$ cat config.mk
export PLATFORM = ihp-sg13g2
export DESIGN_NAME = npu_tile_sched
export DESIGN_NICKNAME = d
export VERILOG_FILES = /design/src/rtl/npu_tile_sched.sv
export SDC_FILE = /design/constraint.sdc
export NUM_CORES = 1
export LEC_CHECK = 0
export ABC_AREA = 1
export BUFFER_PORTS_ARGS = -buffer_cell sg13g2_buf_1
export CAP_MARGIN = 20
export CORE_MARGIN = 24
export CORE_UTILIZATION = 45
export DETAILED_ROUTE_END_ITERATION = 10
export PLACE_DENSITY = 0.67
export SYNTH_ARGS = -nofsm -noshare
export SYNTH_HDL_FRONTEND = slang
export SYNTH_SLANG_ARGS = --single-unit
$ cat constraint.sdc
create_clock -name i_clk -period 1.36 [get_ports i_clk]
set_clock_uncertainty 0.05 [all_clocks]
set_input_delay 0.068 -clock i_clk [delete_from_list [all_inputs] [get_ports i_clk]]
set_output_delay 0.068 -clock i_clk [all_outputs]
set_load 0.01 [all_outputs]
$ cat src/rtl/npu_tile_sched.sv
// Loop-nest sequencer for the NPU MAC array: walks a rows x cols grid of output
// tiles, issuing cfg_k accumulation beats, a pipeline drain and a writeback per tile.
module npu_tile_sched #(
  parameter int unsigned K_MAX     = 64,
  parameter int unsigned N_COL     = 8,
  parameter int unsigned N_ROW     = 8,
  parameter int unsigned DRAIN_CYC = 4,
  localparam int unsigned KW  = $clog2(K_MAX + 1),
  localparam int unsigned CW  = $clog2(N_COL + 1),
  localparam int unsigned RW  = $clog2(N_ROW + 1),
  localparam int unsigned KIW = (K_MAX > 1) ? $clog2(K_MAX) : 1,
  localparam int unsigned CIW = (N_COL > 1) ? $clog2(N_COL) : 1,
  localparam int unsigned RIW = (N_ROW > 1) ? $clog2(N_ROW) : 1
) (
  input  logic           i_clk,
  input  logic           i_rst,
  input  logic           i_start,
  input  logic [KW-1:0]  i_cfg_k,
  input  logic [CW-1:0]  i_cfg_cols,
  input  logic [RW-1:0]  i_cfg_rows,
  input  logic           i_stall,
  input  logic           i_wb_ready,
  output logic           o_busy,
  output logic           o_mac_en,
  output logic           o_acc_clear,
  output logic [KIW-1:0] o_k_idx,
  output logic [CIW-1:0] o_col_idx,
  output logic [RIW-1:0] o_row_idx,
  output logic           o_wb_valid,
  output logic           o_done,
  output logic           o_err
);

  localparam int unsigned DW         = (DRAIN_CYC > 1) ? $clog2(DRAIN_CYC) : 1;
  localparam int unsigned DRAIN_LAST = (DRAIN_CYC > 0) ? DRAIN_CYC - 1 : 0;

  typedef enum logic [2:0] {
    S_IDLE,
    S_COMPUTE,
    S_DRAIN,
    S_WRITE,
    S_DONE
  } state_t;

  state_t         r_state, w_state_nxt;
  logic [KIW-1:0] r_k_idx, w_k_nxt;
  logic [CIW-1:0] r_col, w_col_nxt;
  logic [RIW-1:0] r_row, w_row_nxt;
  logic [DW-1:0]  r_drain, w_drain_nxt;
  logic [KW-1:0]  r_cfg_k, w_cfg_k_nxt;
  logic [CW-1:0]  r_cfg_cols, w_cfg_cols_nxt;
  logic [RW-1:0]  r_cfg_rows, w_cfg_rows_nxt;
  logic           r_err_flag, w_err_flag_nxt;
  logic           r_busy, r_wb_valid, r_done, r_err;
  logic           w_mac_en;
  logic           w_cfg_ok;
  logic           w_k_last, w_col_last, w_row_last;

  // Bound compares run at the latched cfg width so cfg==max never overflows.
  assign w_k_last   = KW'(r_k_idx) == KW'(r_cfg_k - KW'(1));
  assign w_col_last = !(CW'(r_col) < CW'(r_cfg_cols - CW'(1)));
  assign w_row_last = !(RW'(r_row) < RW'(r_cfg_rows - RW'(1)));
  assign w_cfg_ok   = (i_cfg_k != '0)    && (i_cfg_k <= KW'(K_MAX)) &&
                      (i_cfg_cols != '0) && (i_cfg_cols <= CW'(N_COL)) &&
                      (i_cfg_rows != '0) && (i_cfg_rows <= RW'(N_ROW));

  always_ff @(posedge i_clk) begin
    if (i_rst) begin
      r_state    <= S_IDLE;
      r_k_idx    <= '0;
      r_col      <= '0;
      r_row      <= '0;
      r_drain    <= '0;
      r_cfg_k    <= '0;
      r_cfg_cols <= '0;
      r_cfg_rows <= '0;
      r_err_flag <= 1'b0;
      r_busy     <= 1'b0;
      r_wb_valid <= 1'b0;
      r_done     <= 1'b0;
      r_err      <= 1'b0;
    end else begin
      r_state    <= w_state_nxt;
      r_k_idx    <= w_k_nxt;
      r_col      <= w_col_nxt;
      r_row      <= w_row_nxt;
      r_drain    <= w_drain_nxt;
      r_cfg_k    <= w_cfg_k_nxt;
      r_cfg_cols <= w_cfg_cols_nxt;
      r_cfg_rows <= w_cfg_rows_nxt;
      r_err_flag <= w_err_flag_nxt;
      r_busy     <= (w_state_nxt != S_IDLE);
      r_wb_valid <= (w_state_nxt == S_WRITE);
      r_done     <= (w_state_nxt == S_DONE);
      r_err      <= (w_state_nxt == S_DONE) && w_err_flag_nxt;
    end
  end

  always_comb begin
    w_state_nxt    = r_state;
    w_k_nxt        = r_k_idx;
    w_col_nxt      = r_col;
    w_row_nxt      = r_row;
    w_drain_nxt    = r_drain;
    w_cfg_k_nxt    = r_cfg_k;
    w_cfg_cols_nxt = r_cfg_cols;
    w_cfg_rows_nxt = r_cfg_rows;
    w_err_flag_nxt = r_err_flag;
    w_mac_en       = 1'b0;
    unique case (r_state)
      S_IDLE: begin
        if (i_start) begin
          w_cfg_k_nxt    = i_cfg_k;
          w_cfg_cols_nxt = i_cfg_cols;
          w_cfg_rows_nxt = i_cfg_rows;
          w_k_nxt        = '0;
          w_col_nxt      = '0;
          w_row_nxt      = '0;
          w_drain_nxt    = '0;
          w_err_flag_nxt = !w_cfg_ok;
          w_state_nxt    = w_cfg_ok ? S_COMPUTE : S_DONE;
        end
      end
      S_COMPUTE: begin
        w_mac_en = !i_stall;
        if (w_mac_en) begin
          if (w_k_last) begin
            w_k_nxt     = '0;
            w_drain_nxt = '0;
            w_state_nxt = (DRAIN_CYC == 0) ? S_WRITE : S_DRAIN;
          end else begin
            w_k_nxt = r_k_idx + KIW'(1);
          end
        end
      end
      S_DRAIN: begin
        if (r_drain == DW'(DRAIN_LAST)) begin
          w_drain_nxt = '0;
          w_state_nxt = S_WRITE;
        end else begin
          w_drain_nxt = r_drain + DW'(1);
        end
      end
      S_WRITE: begin
        if (i_wb_ready) begin
          w_state_nxt = S_COMPUTE;
          if (!w_col_last) begin
            w_col_nxt = r_col + CIW'(1);
          end else begin
            w_col_nxt = '0;
            if (!w_row_last) begin
              w_row_nxt = r_row + RIW'(1);
            end else begin
              w_row_nxt   = '0;
              w_state_nxt = S_DONE;
            end
          end
        end
      end
      S_DONE: begin
        w_k_nxt     = '0;
        w_col_nxt   = '0;
        w_row_nxt   = '0;
        w_state_nxt = S_IDLE;
      end
      default: w_state_nxt = S_IDLE;
    endcase
  end

  // Beat strobe follows stall within the cycle so a stalled beat is never issued.
  assign o_mac_en    = w_mac_en;
  assign o_acc_clear = w_mac_en && (r_k_idx == '0);
  assign o_k_idx     = r_k_idx;
  assign o_col_idx   = r_col;
  assign o_row_idx   = r_row;
  assign o_busy      = r_busy;
  assign o_wb_valid  = r_wb_valid;
  assign o_done      = r_done;
  assign o_err       = r_err;

endmodule

-- After elaboration in Yosys (flattened, before gate mapping)
Cells that the tools add are included.
- register bits after elaboration: 37
- latch bits: 0
- RAM bits: 0
- ROM bits: 0
- bits of input ports: 20
- output and inout bits: 18
- word-level logic and storage cells: 90
- memories: 0
- add/subtract/negate cells: 7
- multiply operators: 0
- div/mod/pow operators: 0
- magnitude comparators: 5
- equal/unequal tests: 13
- shift operators: 0
- multiplexer cells: 29
- bitwise operators: 0
- reductions and logical operators: 23
- operators with widths (cell ; number):
    $mux W3 ; 14
    $mux W6 ; 3
    $pmux W3 S3 ; 2
    $pmux W6 S3 ; 1
    $pmux W3 S4 ; 1
    $reduce_bool A3 Y1 ; 4
    $ne A2 B2 Y1 const B ; 5
    $eq A3 B2 Y1 const B ; 3
    $le A4 B4 Y1 const B ; 2
    $lt A3 B4 Y1 ; 2
    $mux W2 ; 4
    $reduce_and A4 Y1 ; 2
    $reduce_bool A4 Y1 ; 2
    $sub A4 B1 Y4 const B ; 2
    $eq A6 B7 Y1 ; 1
    $le A7 B7 Y1 const B ; 1
    $logic_and A1 B1 Y1 ; 7
    $reduce_bool A7 Y1 ; 1
    $sub A7 B1 Y7 const B ; 1
    $add A3 B1 Y3 const B ; 2
    $add A6 B1 Y6 const B ; 1
    $eq A3 B3 Y1 const B ; 2
    $logic_not A6 Y1 ; 1
    $pmux W2 S3 ; 1
    8 further kinds ; 12

-- Logic depth before layout (Yosys ltp)
Gate-level depths: netlist (run 1).
- depth after elaboration: 11
- gate-level depth with buffers: 14

-- Worst setup path after synthesis (run 1)
OpenSTA, ideal clock, no wires.
- path type: reg2reg
- start: register r_cfg_k[1]
- end: register r_k_idx[0] (netlist: o_k_idx[0])
- setup time: 0.128 ns
- arrival: 1.004 ns
- required time: 1.182 ns
- slack: 0.178 ns
- cell stages (with the launch flop): 11
- path buffers: 0
- cells stage by stage: dfrbpq_1 -> nor2_2 -> nand4_1 -> nand2_1 -> xnor2_1 -> nor2_1 -> nand2_2 -> nand2_2 -> nand2_2 -> nand2_2 -> nor3_2
- word-level cells in the longest chain between the ends: 5
- ends and longest elaborated chain (element ; line ; text):
    from (decl) ; 50 ; logic [KW-1:0] r_cfg_k, w_cfg_k_nxt;
    from (signal assigned) ; 88 ; r_cfg_k <= w_cfg_k_nxt;
    $sub A7 B1 Y7 ; 60 ; assign w_k_last = KW'(r_k_idx) == KW'(r_cfg_k - KW'(1));
    $eq A6 B7 Y1 ; 60 ;
    $mux W6 ; 127 ; if (w_k_last) begin
    $mux W6 ; 126 ; if (w_mac_en) begin
    $pmux W6 S3 ; 110 ; unique case (r_state)
    to (signal assigned) ; 84 ; r_k_idx <= w_k_nxt;
    to (decl) ; 46 ; logic [KIW-1:0] r_k_idx, w_k_nxt;
Every way passes these cells. The select of a mux whose other input is x is not followed.
A chain may end at the register's enable or synchronous reset.

-- Worst setup path after layout (run 1)
- start: register r_cfg_k[1]
- end: register r_drain[1]
- word-level cells in the longest chain between the ends: 4
- ends and longest elaborated chain (element ; line ; text):
    $sub A7 B1 Y7 ; 60 ;
    $eq A6 B7 Y1 ; 60 ;
    $ne A2 B2 Y1 (no source line) ; - ;
    $reduce_and A4 Y1 (no source line) ; - ;
    to (signal assigned) ; 87 ; r_drain <= w_drain_nxt;
    to (decl) ; 49 ; logic [DW-1:0] r_drain, w_drain_nxt;
Every way passes these cells.

==> metrics.txt, run 1 <==
# TYPE chip_impl_metric gauge
chip_impl_metric{name="cts.reportedPaths.clkPinSlew",unit="ns"} 0.04
chip_impl_metric{name="final.fill_count",unit=""} 464
chip_impl_metric{name="post-route-cell-area",unit="mm2"} 0.00492
chip_impl_metric{name="detailroute.wirelength.metal4",unit="um"} 138
chip_impl_metric{name="whs",unit="ns"} 0.0328
chip_impl_info{name="synthDominantAreaCellType",value="sg13g2_dfrbpq_1"} 1
chip_impl_metric{name="route.detailed.vias_per_inst",unit=""} 4.91
chip_impl_metric{name="power.density_cell_area",unit="mW/mm2"} 496
chip_impl_metric{name="io-pin-count",unit=""} 38
chip_impl_info{name="cts_tree",value="built"} 1
chip_impl_metric{name="avgRoutedWirePerCell",unit="um"} 17.5
chip_impl_metric{name="dpl-instance-area",unit="mm2"} 0.00443
chip_impl_info{name="timing.critical_path.slowest_stage_cell",value="sg13g2_nand4_1"} 1
chip_impl_metric{name="floorplan.core_area",unit="mm2"} 0.00801
chip_impl_metric{name="hpwlAfterDp",unit="um"} 5460
chip_impl_info{name="result_of_the_run",value="complete, no violations"} 1
chip_impl_info{name="timing.critical_path.max_delay_family",value="simple AND/OR/NAND/NOR gates"} 1
chip_impl_metric{name="design.die.area",unit="mm2"} 0.0197
chip_impl_metric{name="grt_max_degree",unit=""} 9
chip_impl_info{name="timing.critical_path.mode_cell",value="sg13g2_nand2_2"} 1
chip_impl_metric{name="setup-violations-final",unit=""} 0
chip_impl_info{name="rsz0062_at_grt",value="true"} 1
chip_impl_metric{name="synth_cells",unit=""} 282
chip_impl_metric{name="max-slew-margin-rel",unit=""} 0.908
chip_impl_metric{name="gp_routability_congestion",unit=""} 0.506
chip_impl_metric{name="grt_first_pass_wirelength",unit="um"} 11100
chip_impl_metric{name="synthToLayoutAreaGrowth",unit="%"} 28.5
chip_impl_metric{name="required",unit="ns"} 1.43
chip_impl_info{name="ordered_list_of_cells_on_the_worst_path",value="nor2_2 > nand4_1 > buf_1 > a21oi_2 > nand2_2 > nand2_2 > nand2_2 > nand2_2 > buf_1 > nand3_1 > nand2_1 > nor2_1"} 1
chip_impl_metric{name="clock_sinks",unit=""} 36
chip_impl_metric{name="drive_gt1_frac",unit=""} 0.108
chip_impl_metric{name="drc",unit=""} 0
chip_impl_metric{name="ys_seq_area_frac",unit=""} 0.461
chip_impl_metric{name="globalRoute.totalOverflow",unit=""} 0
chip_impl_metric{name="drtIter0Drc",unit=""} 139
chip_impl_metric{name="worst-endpoint-arrival",unit="ns"} 1.40
chip_impl_info{name="ys_top_cells_by_area",value="sg13g2_dfrbpq_1, sg13g2_nand2_1, sg13g2_a21oi_1"} 1
chip_impl_metric{name="synthesized_area_divided_by_synthesized_cell_count",unit="um2"} 13.6
chip_impl_metric{name="path_buf_inv",unit=""} 2
chip_impl_metric{name="clock_tree.htree_level_count",unit=""} 3
chip_impl_metric{name="cts_inserted_buffers",unit=""} 9
chip_impl_metric{name="number_of_storage_elements_in_the_synthesis_netlist",unit=""} 36
chip_impl_info{name="min_path_type",value="in -> reg"} 1
chip_impl_metric{name="antenna_left",unit=""} 0
chip_impl_info{name="cts_root_buffer",value="sg13g2_buf_4"} 1
chip_impl_metric{name="initial_utilization",unit=""} 0.478
chip_impl_metric{name="timing.max_cap.violations",unit=""} 0
chip_impl_metric{name="tapCellCount",unit=""} 0
chip_impl_metric{name="hold_fails_final_rpt",unit=""} 0
chip_impl_metric{name="grt_antenna_before_repair",unit=""} 0
chip_impl_metric{name="timing.final.max_slew_violations",unit=""} 0
chip_impl_metric{name="cts_buffer_depth",unit=""} 2
chip_impl_metric{name="vias",unit=""} 1955
chip_impl_metric{name="worst-slew-pin-transition",unit="ns"} 0.230
chip_impl_metric{name="post-route-util",unit=""} 0.614
chip_impl_metric{name="period_needed",unit="ns"} 1.34
chip_impl_metric{name="routed_wl",unit="um"} 6970
chip_impl_metric{name="ir_drop",unit="mV"} 8.60
chip_impl_info{name="setup.worst_path.start_class",value="register"} 1
chip_impl_metric{name="yosys.area.top_type_share",unit=""} 0.461
chip_impl_metric{name="drv_fanout",unit=""} 0
chip_impl_metric{name="mappedNetlistArea",unit="mm2"} 0.00383
chip_impl_metric{name="num-nets-final",unit=""} 416
chip_impl_metric{name="chipWidth",unit="um"} 140
chip_impl_metric{name="place.port_buffers",unit=""} 37
chip_impl_metric{name="routed-wl-metal3",unit="um"} 3060
chip_impl_metric{name="clk-insertion-delay-late",unit="ns"} 0.22
chip_impl_metric{name="detailedPlace.worstSlack",unit="ns"} 0.0448
chip_impl_metric{name="yosysWarnings",unit=""} 1
chip_impl_metric{name="grt.total_usage",unit=""} 0.0508
chip_impl_metric{name="num_rows",unit=""} 23
chip_impl_metric{name="worst_path_largest_cell_delay",unit="ns"} 0.21
chip_impl_metric{name="finalCritPeriodShare",unit=""} 0.985
chip_impl_metric{name="worst_slack",unit="ns"} 0.0203
chip_impl_metric{name="timing.critical_path.fanout_max",unit=""} 7
chip_impl_metric{name="antenna_cells_inserted",unit=""} 0
chip_impl_metric{name="power_leakage",unit="nW"} 210
chip_impl_metric{name="floorplan.die.height",unit="um"} 140
chip_impl_metric{name="wl_metal2",unit="um"} 3770
chip_impl_metric{name="fmax",unit="GHz"} 0.746
chip_impl_metric{name="drt_pre_antenna_iters",unit=""} 4
chip_impl_metric{name="synth.lib_cells_used.distinct",unit=""} 26
chip_impl_metric{name="vias_in_the_first_global_route",unit=""} 1981
chip_impl_info{name="worst-setup-path-type",value="reg -> reg"} 1
chip_impl_info{name="critical_path_capture_point_type",value="register"} 1
## area by class of cell
class / instances / area, um2 / share of cell area
Sequential cell: 36 / 1770 / 0.360
Multi-Input combinational cell: 198 / 1840 / 0.374
Timing Repair Buffer: 72 / 655 / 0.133
Clock buffer: 9 / 131 / 0.0266
Tie cell: 36 / 261 / 0.0531
Inverter: 43 / 240 / 0.0487
Clock inverter: 4 / 21.8 / 0.00443
## per-layer routing
metal | part of all wire | track usage
Metal5 | 0 | 0
Metal4 | 0.020 | 0
Metal3 | 0.44 | 0.0813
Metal2 | 0.54 | 0.127
## path summary, 6_finish.rpt
path | cells past startpoint | end | from | slack [ns]
max reg2reg | 12 | r_drain[1] | r_cfg_k[1] | 0.02
max | 12 | r_drain[1] | r_cfg_k[1] | 0.02
min reg2reg | 2 | r_cfg_k[5] | r_cfg_k[5] | 0.25
min | 3 | r_cfg_cols[3] | i_cfg_cols[3] | 0.03
## cell families after synthesis
| kind of cell | Yosys count | share of synthesized area |
|---|---|---|
| AND/OR/NAND/NOR | 136 | 0.300 |
| flip-flops | 36 | 0.461 |
| XOR/XNOR | 13 | 0.0493 |
| buffers and inverters | 47 | 0.0707 |
| other | 1 | 0.00190 |
| AO/OA/AOI/OAI | 49 | 0.118 |
## registers in the layout, indices dropped and copies added, names as in the netlist, 2 cells and up
| signal | cells |
|---|---|
| r_cfg_cols | 4 |
| r_drain | 2 |
| r_cfg_rows | 4 |
| o_k_idx | 6 |
| r_state | 3 |
| o_col_idx | 3 |
| r_cfg_k | 7 |
| o_row_idx | 3 |
## power breakdown
group | internal, mW | switching, mW
logic | 0.159 | 0.221
registers | 1.53 | 0.0322
clock network | 0.251 | 0.250
## tightest hold or removal path: cells and delay by family
kind	cells	cell delay (ns)
compound gates	2	0.14
buf+inv	1	0.07
## cell usage in the layout, fill, tap and decap left out, types with 4 or more instances in the layout
master	Yosys	routed
sg13g2_o21ai_1	20	20
sg13g2_nor3_1	11	9
sg13g2_xnor2_1	10	10
sg13g2_buf_1	3	55
sg13g2_nand2_1	54	51
sg13g2_inv_1	40	44
sg13g2_dfrbpq_1	36	32
sg13g2_a21oi_1	27	26
sg13g2_nor2_1	30	26
sg13g2_nand4_1	4	4
sg13g2_dlygate4sd3_1	0	14
sg13g2_buf_4	0	9
sg13g2_nor2b_1	8	6
sg13g2_dfrbpq_2	0	4
sg13g2_nor3_2	5	7
sg13g2_nor2_2	1	5
sg13g2_tiehi	1	36
sg13g2_nand3_1	11	11
sg13g2_nand2_2	6	9
## through the flow
stage                     power [mW]  cells  TNS [ns]
after floorplan                 1.81    317         0
after global placement          1.90    365         0
after detailed placement        1.90    365         0
after CTS                       2.43    392         0
after global routing            2.56    398    -0.435
final                           2.44    398         0
## synthesized netlist by cell type
cell type and count:
sg13g2_a21o_1 1, sg13g2_a21oi_1 27, sg13g2_a22oi_1 1, sg13g2_and2_1 2, sg13g2_and3_1 1, sg13g2_buf_1 3, sg13g2_buf_2 1, sg13g2_dfrbpq_1 36
sg13g2_inv_1 40, sg13g2_inv_2 3, sg13g2_nand2_1 54, sg13g2_nand2_2 6, sg13g2_nand2b_1 1, sg13g2_nand3_1 11, sg13g2_nand3b_1 1, sg13g2_nand4_1 4
sg13g2_nor2_1 30, sg13g2_nor2_2 1, sg13g2_nor2b_1 8, sg13g2_nor3_1 11, sg13g2_nor3_2 5, sg13g2_nor4_1 1, sg13g2_o21ai_1 20, sg13g2_tiehi 1
sg13g2_xnor2_1 10, sg13g2_xor2_1 3
## timing repair
action | in CTS | in global routing
endpoints found under the setup margin | 0 | 16
setup buffers | 0 | 6
gates resized for setup | 0 | 19
endpoints found under the hold margin | 15 | 0
hold buffers | 14 | 0
Note: power is estimated with default switching activity, not from simulation.
==> run 2: changes to the inputs <==
--- a/config.mk
+++ b/config.mk
@@ -8,7 +8,6 @@
 export ABC_AREA = 1
 export BUFFER_PORTS_ARGS = -buffer_cell sg13g2_buf_1
 export CAP_MARGIN = 20
-export CORE_MARGIN = 24
 export CORE_UTILIZATION = 45
 export DETAILED_ROUTE_END_ITERATION = 10
 export PLACE_DENSITY = 0.67
==> metrics.txt, run 2 (synthesized netlist as in run 1, its figures left out) <==
# TYPE chip_impl_metric gauge
chip_impl_info{name="result_of_the_run",value="complete, no violations"} 1
chip_impl_metric{name="initial_utilization",unit=""} 0.460
chip_impl_info{name="worst-setup-path-type",value="reg -> reg"} 1
chip_impl_metric{name="max-slew-margin-rel",unit=""} 0.901
chip_impl_metric{name="drive_gt1_frac",unit=""} 0.105
chip_impl_metric{name="period_needed",unit="ns"} 1.28
chip_impl_info{name="layout.cells.most_common_list",value="sg13g2_buf_1, sg13g2_nand2_1, sg13g2_inv_1"} 1
chip_impl_metric{name="power_leakage",unit="nW"} 232
chip_impl_metric{name="floorplan.core_area",unit="mm2"} 0.00832
chip_impl_info{name="mostFrequentLayoutCell",value="sg13g2_buf_1"} 1
chip_impl_metric{name="grt_first_pass_wirelength",unit="um"} 11400
chip_impl_metric{name="finalCritPeriodShare",unit=""} 0.943
chip_impl_metric{name="drtIter0Drc",unit=""} 112
chip_impl_info{name="cts_tree",value="built"} 1
chip_impl_metric{name="grt.total_usage",unit=""} 0.0638
chip_impl_info{name="rsz0062_at_grt",value="true"} 1
chip_impl_metric{name="antenna_left",unit=""} 0
chip_impl_info{name="critical_path_capture_point_type",value="register"} 1
chip_impl_metric{name="largest_reg_flops",unit=""} 7
chip_impl_metric{name="worst_path_largest_cell_delay",unit="ns"} 0.20
chip_impl_metric{name="setup-tns-final",unit="ns"} 0
chip_impl_metric{name="place.port_buffers",unit=""} 37
chip_impl_metric{name="cts.reportedPaths.clkPinSlew",unit="ns"} 0.04
chip_impl_info{name="ordered_list_of_cells_on_the_worst_path",value="nor2_2 > nand3_1 > buf_1 > nand3_1 > nand2_1 > nand2_1 > nor2_1 > nand2_2 > nand2_2 > nand2_2 > nand2_2 > nor3_2"} 1
chip_impl_info{name="cts_root_buffer",value="sg13g2_buf_4"} 1
chip_impl_metric{name="globalRoute.totalOverflow",unit=""} 0
chip_impl_metric{name="drt_pre_antenna_iters",unit=""} 4
chip_impl_info{name="r2r-start",value="r_cfg_k[1]"} 1
chip_impl_metric{name="vias",unit=""} 1958
chip_impl_metric{name="dpl-instance-area",unit="mm2"} 0.00441
chip_impl_info{name="timing.critical_path.slowest_stage_cell",value="sg13g2_dfrbpq_2"} 1
chip_impl_metric{name="rrSetupSlack",unit="ns"} 0.08
chip_impl_metric{name="antenna_cells_inserted",unit=""} 0
chip_impl_metric{name="timing.max_cap.violations",unit=""} 0
chip_impl_metric{name="post-route-util",unit=""} 0.577
chip_impl_metric{name="num-nets-final",unit=""} 410
chip_impl_info{name="reg_to_reg_endpoint",value="o_k_idx[0]"} 1
chip_impl_metric{name="drc",unit=""} 0
chip_impl_metric{name="power.density_cell_area",unit="mW/mm2"} 505
chip_impl_metric{name="drv_fanout",unit=""} 0
chip_impl_metric{name="required",unit="ns"} 1.41
chip_impl_metric{name="io-pin-count",unit=""} 38
chip_impl_metric{name="floorplan.die.height",unit="um"} 127
chip_impl_info{name="min_path_type",value="in -> reg"} 1
chip_impl_metric{name="worst_slack",unit="ns"} 0.0777
chip_impl_metric{name="worst-slew-pin-transition",unit="ns"} 0.248
chip_impl_info{name="startpoint",value="r_cfg_k[1]"} 1
chip_impl_metric{name="clk-insertion-delay-late",unit="ns"} 0.23
chip_impl_metric{name="tapCellCount",unit=""} 0
chip_impl_metric{name="setup-violations-final",unit=""} 0
chip_impl_metric{name="layout.cells.non_filler",unit=""} 392
chip_impl_info{name="endpoint",value="o_k_idx[0]"} 1
chip_impl_metric{name="post-route-cell-area",unit="mm2"} 0.00480
chip_impl_metric{name="ir_drop",unit="mV"} 3.99
chip_impl_metric{name="worst-endpoint-arrival",unit="ns"} 1.33
chip_impl_metric{name="whs",unit="ns"} 0.0109
chip_impl_metric{name="timing.critical_path.fanout_max",unit=""} 7
chip_impl_metric{name="chipWidth",unit="um"} 127
chip_impl_metric{name="cts_buffer_depth",unit=""} 2
chip_impl_metric{name="hold_fails_final_rpt",unit=""} 0
chip_impl_metric{name="detailedPlace.worstSlack",unit="ns"} 0.0481
chip_impl_metric{name="vias_in_the_first_global_route",unit=""} 2040
chip_impl_metric{name="route.detailed.vias_per_inst",unit=""} 4.99
chip_impl_metric{name="timing.reg2reg.worst_path_depth",unit=""} 12
chip_impl_metric{name="routed_wl",unit="um"} 6930
chip_impl_metric{name="grt_antenna_before_repair",unit=""} 0
chip_impl_metric{name="clock_tree.htree_level_count",unit=""} 3
chip_impl_info{name="setup.worst_path.start_class",value="register"} 1
chip_impl_metric{name="clock_sinks",unit=""} 36
chip_impl_metric{name="avgRoutedWirePerCell",unit="um"} 17.7
chip_impl_metric{name="synthToLayoutAreaGrowth",unit="%"} 25.5
chip_impl_metric{name="hpwlAfterDp",unit="um"} 5490
chip_impl_metric{name="design.die.area",unit="mm2"} 0.0162
chip_impl_metric{name="timing.final.max_slew_violations",unit=""} 0
chip_impl_metric{name="grt_max_degree",unit=""} 9
chip_impl_metric{name="finalPower",unit="mW"} 2.43
chip_impl_info{name="largest-register",value="r_cfg_k"} 1
chip_impl_metric{name="gp_routability_congestion",unit=""} 0.525
chip_impl_metric{name="num_rows",unit=""} 24
chip_impl_metric{name="fmax",unit="GHz"} 0.780
chip_impl_info{name="timing.critical_path.mode_cell",value="sg13g2_nand2_2"} 1
chip_impl_metric{name="placedCellCount",unit=""} 362
chip_impl_metric{name="cts_inserted_buffers",unit=""} 9
## run 2: routing by layer
layer | routed length, um | global-route usage
Metal2 | 3740 | 0.159
Metal3 | 3070 | 0.103
Metal4 | 115 | 0
Metal5 | 0 | 0
## run 2: final cells by class
class | instances | area [um2]
fillers | 502 | 3510
multi-input cells | 198 | 1820
flip-flops and latches | 36 | 1770
repair buffers | 66 | 557
tie cells | 36 | 261
inverters | 43 | 241
clock buffers | 9 | 131
clock inverters | 4 | 21.8
## run 2: report_power, final
group / internal (mW) / switching (mW) / total (mW)
Clock: 0.251 / 0.245 / 0.495
Combinational: 0.150 / 0.216 / 0.367
Sequential: 1.53 / 0.0370 / 1.57
## run 2: timing repair
| action | CTS | global route |
|---|---|---|
| resized for setup | 0 | 16 |
| endpoints found under the setup margin | 0 | 19 |
| setup buffers | 0 | 9 |
| hold buffers | 8 | 0 |
| hold endpoints to repair | 9 | 0 |
## run 2: critical path: cells and delay by family (launching register included)
kind	cells	cell delay (ns)
buffers and inverters	1	0.10
flip-flops	1	0.20
AND/OR/NAND/NOR	11	0.80
## run 2: how the worst min path moves through the flow
| stage | depth (start not counted) | startpoint | to |
|---|---|---|---|
| 2_1_floorplan | 1 | i_rst | r_state[2] |
| 3_3_place_gp | 3 | i_cfg_rows[0] | r_cfg_rows[0] |
| 3_5_place_dp | 3 | i_cfg_k[0] | r_cfg_k[0] |
| 4_1_cts | 3 | i_cfg_k[4] | r_cfg_k[4] |
| 5_1_grt | 3 | i_cfg_k[2] | r_cfg_k[2] |
| 6_report | 3 | i_cfg_k[4] | r_cfg_k[4] |
==> run 3: changes to the inputs <==
--- a/config.mk
+++ b/config.mk
@@ -5,7 +5,6 @@
 export SDC_FILE = /design/constraint.sdc
 export NUM_CORES = 1
 export LEC_CHECK = 0
-export ABC_AREA = 1
 export BUFFER_PORTS_ARGS = -buffer_cell sg13g2_buf_1
 export CAP_MARGIN = 20
 export CORE_UTILIZATION = 45
==> metrics.txt, run 3 <==
# TYPE chip_impl_metric gauge
chip_impl_metric{name="floorplan.core_area",unit="mm2"} 0.00840
chip_impl_metric{name="hold_fails_final_rpt",unit=""} 0
chip_impl_info{name="layout.cells.most_common_list",value="sg13g2_buf_1, sg13g2_nand2_1, sg13g2_dfrbpq_1, sg13g2_tiehi, sg13g2_a21oi_1"} 1
chip_impl_metric{name="largest_reg_flops",unit=""} 7
chip_impl_metric{name="power_leakage",unit="nW"} 234
chip_impl_metric{name="vias_in_the_first_global_route",unit=""} 1998
chip_impl_metric{name="synth_cells",unit=""} 262
chip_impl_metric{name="avgRoutedWirePerCell",unit="um"} 18.7
chip_impl_metric{name="clk-insertion-delay-late",unit="ns"} 0.23
chip_impl_info{name="max_layer_used",value="Metal4"} 1
chip_impl_metric{name="timing.critical_path.fanout_max",unit=""} 7
chip_impl_metric{name="gp_routability_congestion",unit=""} 0.537
chip_impl_metric{name="ir_drop",unit="mV"} 4.09
chip_impl_metric{name="antenna_left",unit=""} 0
chip_impl_info{name="ordered_list_of_cells_on_the_worst_path",value="nand2b_1 > a221oi_1 > o21ai_1 > nand4_1 > buf_4 > nand4_1 > xnor2_1 > and2_1"} 1
chip_impl_info{name="r2r-start",value="r_cfg_cols[2]"} 1
chip_impl_info{name="worst-setup-path-type",value="reg -> reg"} 1
chip_impl_metric{name="clock_sinks",unit=""} 36
chip_impl_metric{name="clock_tree.htree_level_count",unit=""} 3
chip_impl_metric{name="synth.lib_cells_used.distinct",unit=""} 38
chip_impl_metric{name="drt_pre_antenna_iters",unit=""} 4
chip_impl_info{name="cts_tree",value="built"} 1
chip_impl_metric{name="drtIter0Drc",unit=""} 71
chip_impl_metric{name="design.die.area",unit="mm2"} 0.0164
chip_impl_metric{name="cts_inserted_buffers",unit=""} 9
chip_impl_metric{name="routed_wl",unit="um"} 7100
chip_impl_metric{name="tapCellCount",unit=""} 0
chip_impl_info{name="min_path_type",value="in -> reg"} 1
chip_impl_metric{name="drive_gt1_frac",unit=""} 0.0660
chip_impl_metric{name="cts_buffer_depth",unit=""} 2
chip_impl_metric{name="timing.max_cap.violations",unit=""} 0
chip_impl_metric{name="ys_seq_area_frac",unit=""} 0.453
chip_impl_metric{name="hpwlAfterDp",unit="um"} 5380
chip_impl_metric{name="place.port_buffers",unit=""} 37
chip_impl_info{name="timing.critical_path.slowest_stage_cell",value="sg13g2_dfrbpq_1"} 1
chip_impl_metric{name="chipWidth",unit="um"} 128
chip_impl_info{name="critical_path_capture_point_type",value="register"} 1
chip_impl_metric{name="wl_metal2",unit="um"} 3960
chip_impl_metric{name="yosysWarnings",unit=""} 1
chip_impl_info{name="timing.critical_path.mode_cell",value="sg13g2_nand4_1"} 1
chip_impl_metric{name="cts.reportedPaths.clkPinSlew",unit="ns"} 0.04
chip_impl_metric{name="timing.final.max_slew_violations",unit=""} 0
chip_impl_info{name="timing.critical_path.max_delay_family",value="simple AND/OR/NAND/NOR gates"} 1
chip_impl_metric{name="io-pin-count",unit=""} 38
chip_impl_metric{name="initial_utilization",unit=""} 0.464
chip_impl_metric{name="required",unit="ns"} 1.43
chip_impl_metric{name="whs",unit="ns"} 0.0721
chip_impl_info{name="reg_to_reg_endpoint",value="o_row_idx[2]"} 1
chip_impl_metric{name="fmax",unit="GHz"} 0.778
chip_impl_metric{name="worst-slew-pin-transition",unit="ns"} 0.211
chip_impl_metric{name="routed-wl-metal3",unit="um"} 3080
chip_impl_info{name="rsz0062_at_grt",value="true"} 1
chip_impl_metric{name="mappedNetlistArea",unit="mm2"} 0.00390
chip_impl_metric{name="floorplan.die.height",unit="um"} 128
chip_impl_metric{name="cp_num_cells",unit=""} 8
chip_impl_metric{name="vias",unit=""} 1984
chip_impl_metric{name="whs_path_depth",unit=""} 4
chip_impl_metric{name="grt_antenna_before_repair",unit=""} 0
chip_impl_metric{name="antenna_cells_inserted",unit=""} 0
chip_impl_metric{name="path_buf_inv",unit=""} 1
chip_impl_metric{name="detailroute.wirelength.metal4",unit="um"} 57
chip_impl_info{name="postSynth.topFlopCell",value="sg13g2_dfrbpq_1"} 1
chip_impl_metric{name="worst_path_largest_cell_delay",unit="ns"} 0.20
chip_impl_metric{name="drv_fanout",unit=""} 0
chip_impl_metric{name="globalRoute.totalOverflow",unit=""} 0
chip_impl_info{name="worstHoldStart",value="i_wb_ready"} 1
chip_impl_info{name="ys_top_cells_by_area",value="sg13g2_dfrbpq_1, sg13g2_nand2_1, sg13g2_a21oi_1"} 1
chip_impl_metric{name="worst-endpoint-arrival",unit="ns"} 1.35
chip_impl_metric{name="period_needed",unit="ns"} 1.29
chip_impl_info{name="netlist_top_cells_count",value="sg13g2_nand2_1, sg13g2_dfrbpq_1, sg13g2_a21oi_1"} 1
chip_impl_metric{name="setup-violations-final",unit=""} 0
chip_impl_metric{name="final.fill_count",unit=""} 474
chip_impl_info{name="largest-register",value="r_cfg_k"} 1
chip_impl_metric{name="power.density_cell_area",unit="mW/mm2"} 461
chip_impl_metric{name="synthToLayoutAreaGrowth",unit="%"} 27.3
chip_impl_metric{name="yosys.area.top_type_share",unit=""} 0.453
chip_impl_metric{name="timing.reg2reg.worst_path_depth",unit=""} 8
chip_impl_info{name="synthDominantAreaCellType",value="sg13g2_dfrbpq_1"} 1
chip_impl_metric{name="post-route-cell-area",unit="mm2"} 0.00496
chip_impl_metric{name="drc",unit=""} 0
chip_impl_info{name="setup.worst_path.start_class",value="register"} 1
chip_impl_metric{name="synthesized_area_divided_by_synthesized_cell_count",unit="um2"} 14.9
chip_impl_info{name="post-synth-top-count-cell",value="sg13g2_nand2_1"} 1
chip_impl_metric{name="number_of_storage_elements_in_the_synthesis_netlist",unit=""} 36
chip_impl_metric{name="num-nets-final",unit=""} 397
chip_impl_info{name="mostFrequentLayoutCell",value="sg13g2_buf_1"} 1
chip_impl_info{name="cts_root_buffer",value="sg13g2_buf_4"} 1
chip_impl_metric{name="grt_first_pass_wirelength",unit="um"} 11400
chip_impl_info{name="worst_hold_path.endpoint",value="r_state[1]"} 1
chip_impl_metric{name="max-slew-margin-rel",unit=""} 0.916
chip_impl_metric{name="grt_max_degree",unit=""} 9
chip_impl_info{name="result_of_the_run",value="complete, no violations"} 1
chip_impl_metric{name="dpl-instance-area",unit="mm2"} 0.00448
chip_impl_metric{name="num_rows",unit=""} 24
chip_impl_metric{name="grt.total_usage",unit=""} 0.0630
chip_impl_metric{name="route.detailed.vias_per_inst",unit=""} 5.23
chip_impl_metric{name="rrSetupSlack",unit="ns"} 0.07
chip_impl_metric{name="finalCritPeriodShare",unit=""} 0.945
[run 3: cell count changes after synthesis, sizes merged, moves of 5 or more]
cell,change
buf,+7
inv,-35
nand2,-14
nand2b,+5
nor2,-6
nor2b,+5
[run 3: how the worst max path moves through the flow]
stage,start,end,slack (ns)
6_report,r_cfg_cols[2],o_row_idx[2],0.07
5_1_grt,r_cfg_cols[2],o_row_idx[2],-0.06
4_1_cts,r_cfg_cols[2],o_row_idx[2],0.02
3_5_place_dp,r_cfg_cols[2],o_row_idx[2],0.05
3_3_place_gp,r_cfg_cols[2],o_row_idx[2],0.10
2_1_floorplan,r_cfg_k[1],o_k_idx[1],0.11
[run 3: through the flow]
step / TNS (ns) / power [mW] / setup WS [ns] / instances / util
6_report: 0 / 2.29 / 0.0742 / 379 / 0.590
5_1_grt: -0.126 / 2.37 / -0.0639 / 379 / 0.590
4_1_cts: 0 / 2.29 / 0.0204 / 374 / 0.582
3_5_place_dp: 0 / 1.77 / 0.0451 / 345 / 0.533
3_3_place_gp: 0 / 1.76 / 0.102 / 345 / 0.533
2_1_floorplan: 0 / 1.70 / 0.107 / 297 / -
[run 3: layout make-up]
cell class	instances	area [um2]	area share
clock inverter	4	21.8	0.00439
timing repair buffer	80	737	0.148
tie	36	261	0.0527
clock buffer	9	131	0.0263
sequential	36	1760	0.355
multi-input combinational	206	2000	0.404
inverter	8	43.5	0.00878
[run 3: layer usage]
| metal | up-vias | global-route usage |
|---|---|---|
| Metal4 | 0 | 0 |
| Metal1 | 1115 | - |
| Metal3 | 16 | 0.0969 |
| Metal5 | - | 0 |
| Metal2 | 853 | 0.163 |
[run 3: kinds of logic after synthesis]
| kind of cell | synth area share |
|---|---|
| and+or+nand+nor | 0.316 |
| AOI/OAI and AO/OA | 0.131 |
| DFF | 0.453 |
| buffers and inverters | 0.0368 |
| xor gates and xnor gates | 0.0521 |
| muxes | 0.00978 |
| other | 0.00186 |
[run 3: report_power, final]
| group | total (mW) | switching (mW) | internal [mW] |
|---|---|---|---|
| logic | 0.278 | 0.145 | 0.132 |
| clock network | 0.494 | 0.243 | 0.251 |
| registers | 1.51 | 0.0263 | 1.49 |
| total | 2.29 | 0.415 | 1.87 |
[run 3: repair_timing]
action / in CTS / in global routing
setup buffers: 0 / 6
hold buffers: 16 / 0
hold endpoints to repair: 16 / 0
gates resized for setup: 0 / 6
endpoints found under the setup margin: 0 / 12
[run 3: worst min-delay path, stage by stage]
cell and delay (ns):
sg13g2_buf_1 0.07, sg13g2_nand2_1 0.06, sg13g2_nand3b_1 0.06, sg13g2_a21oi_2 0.06
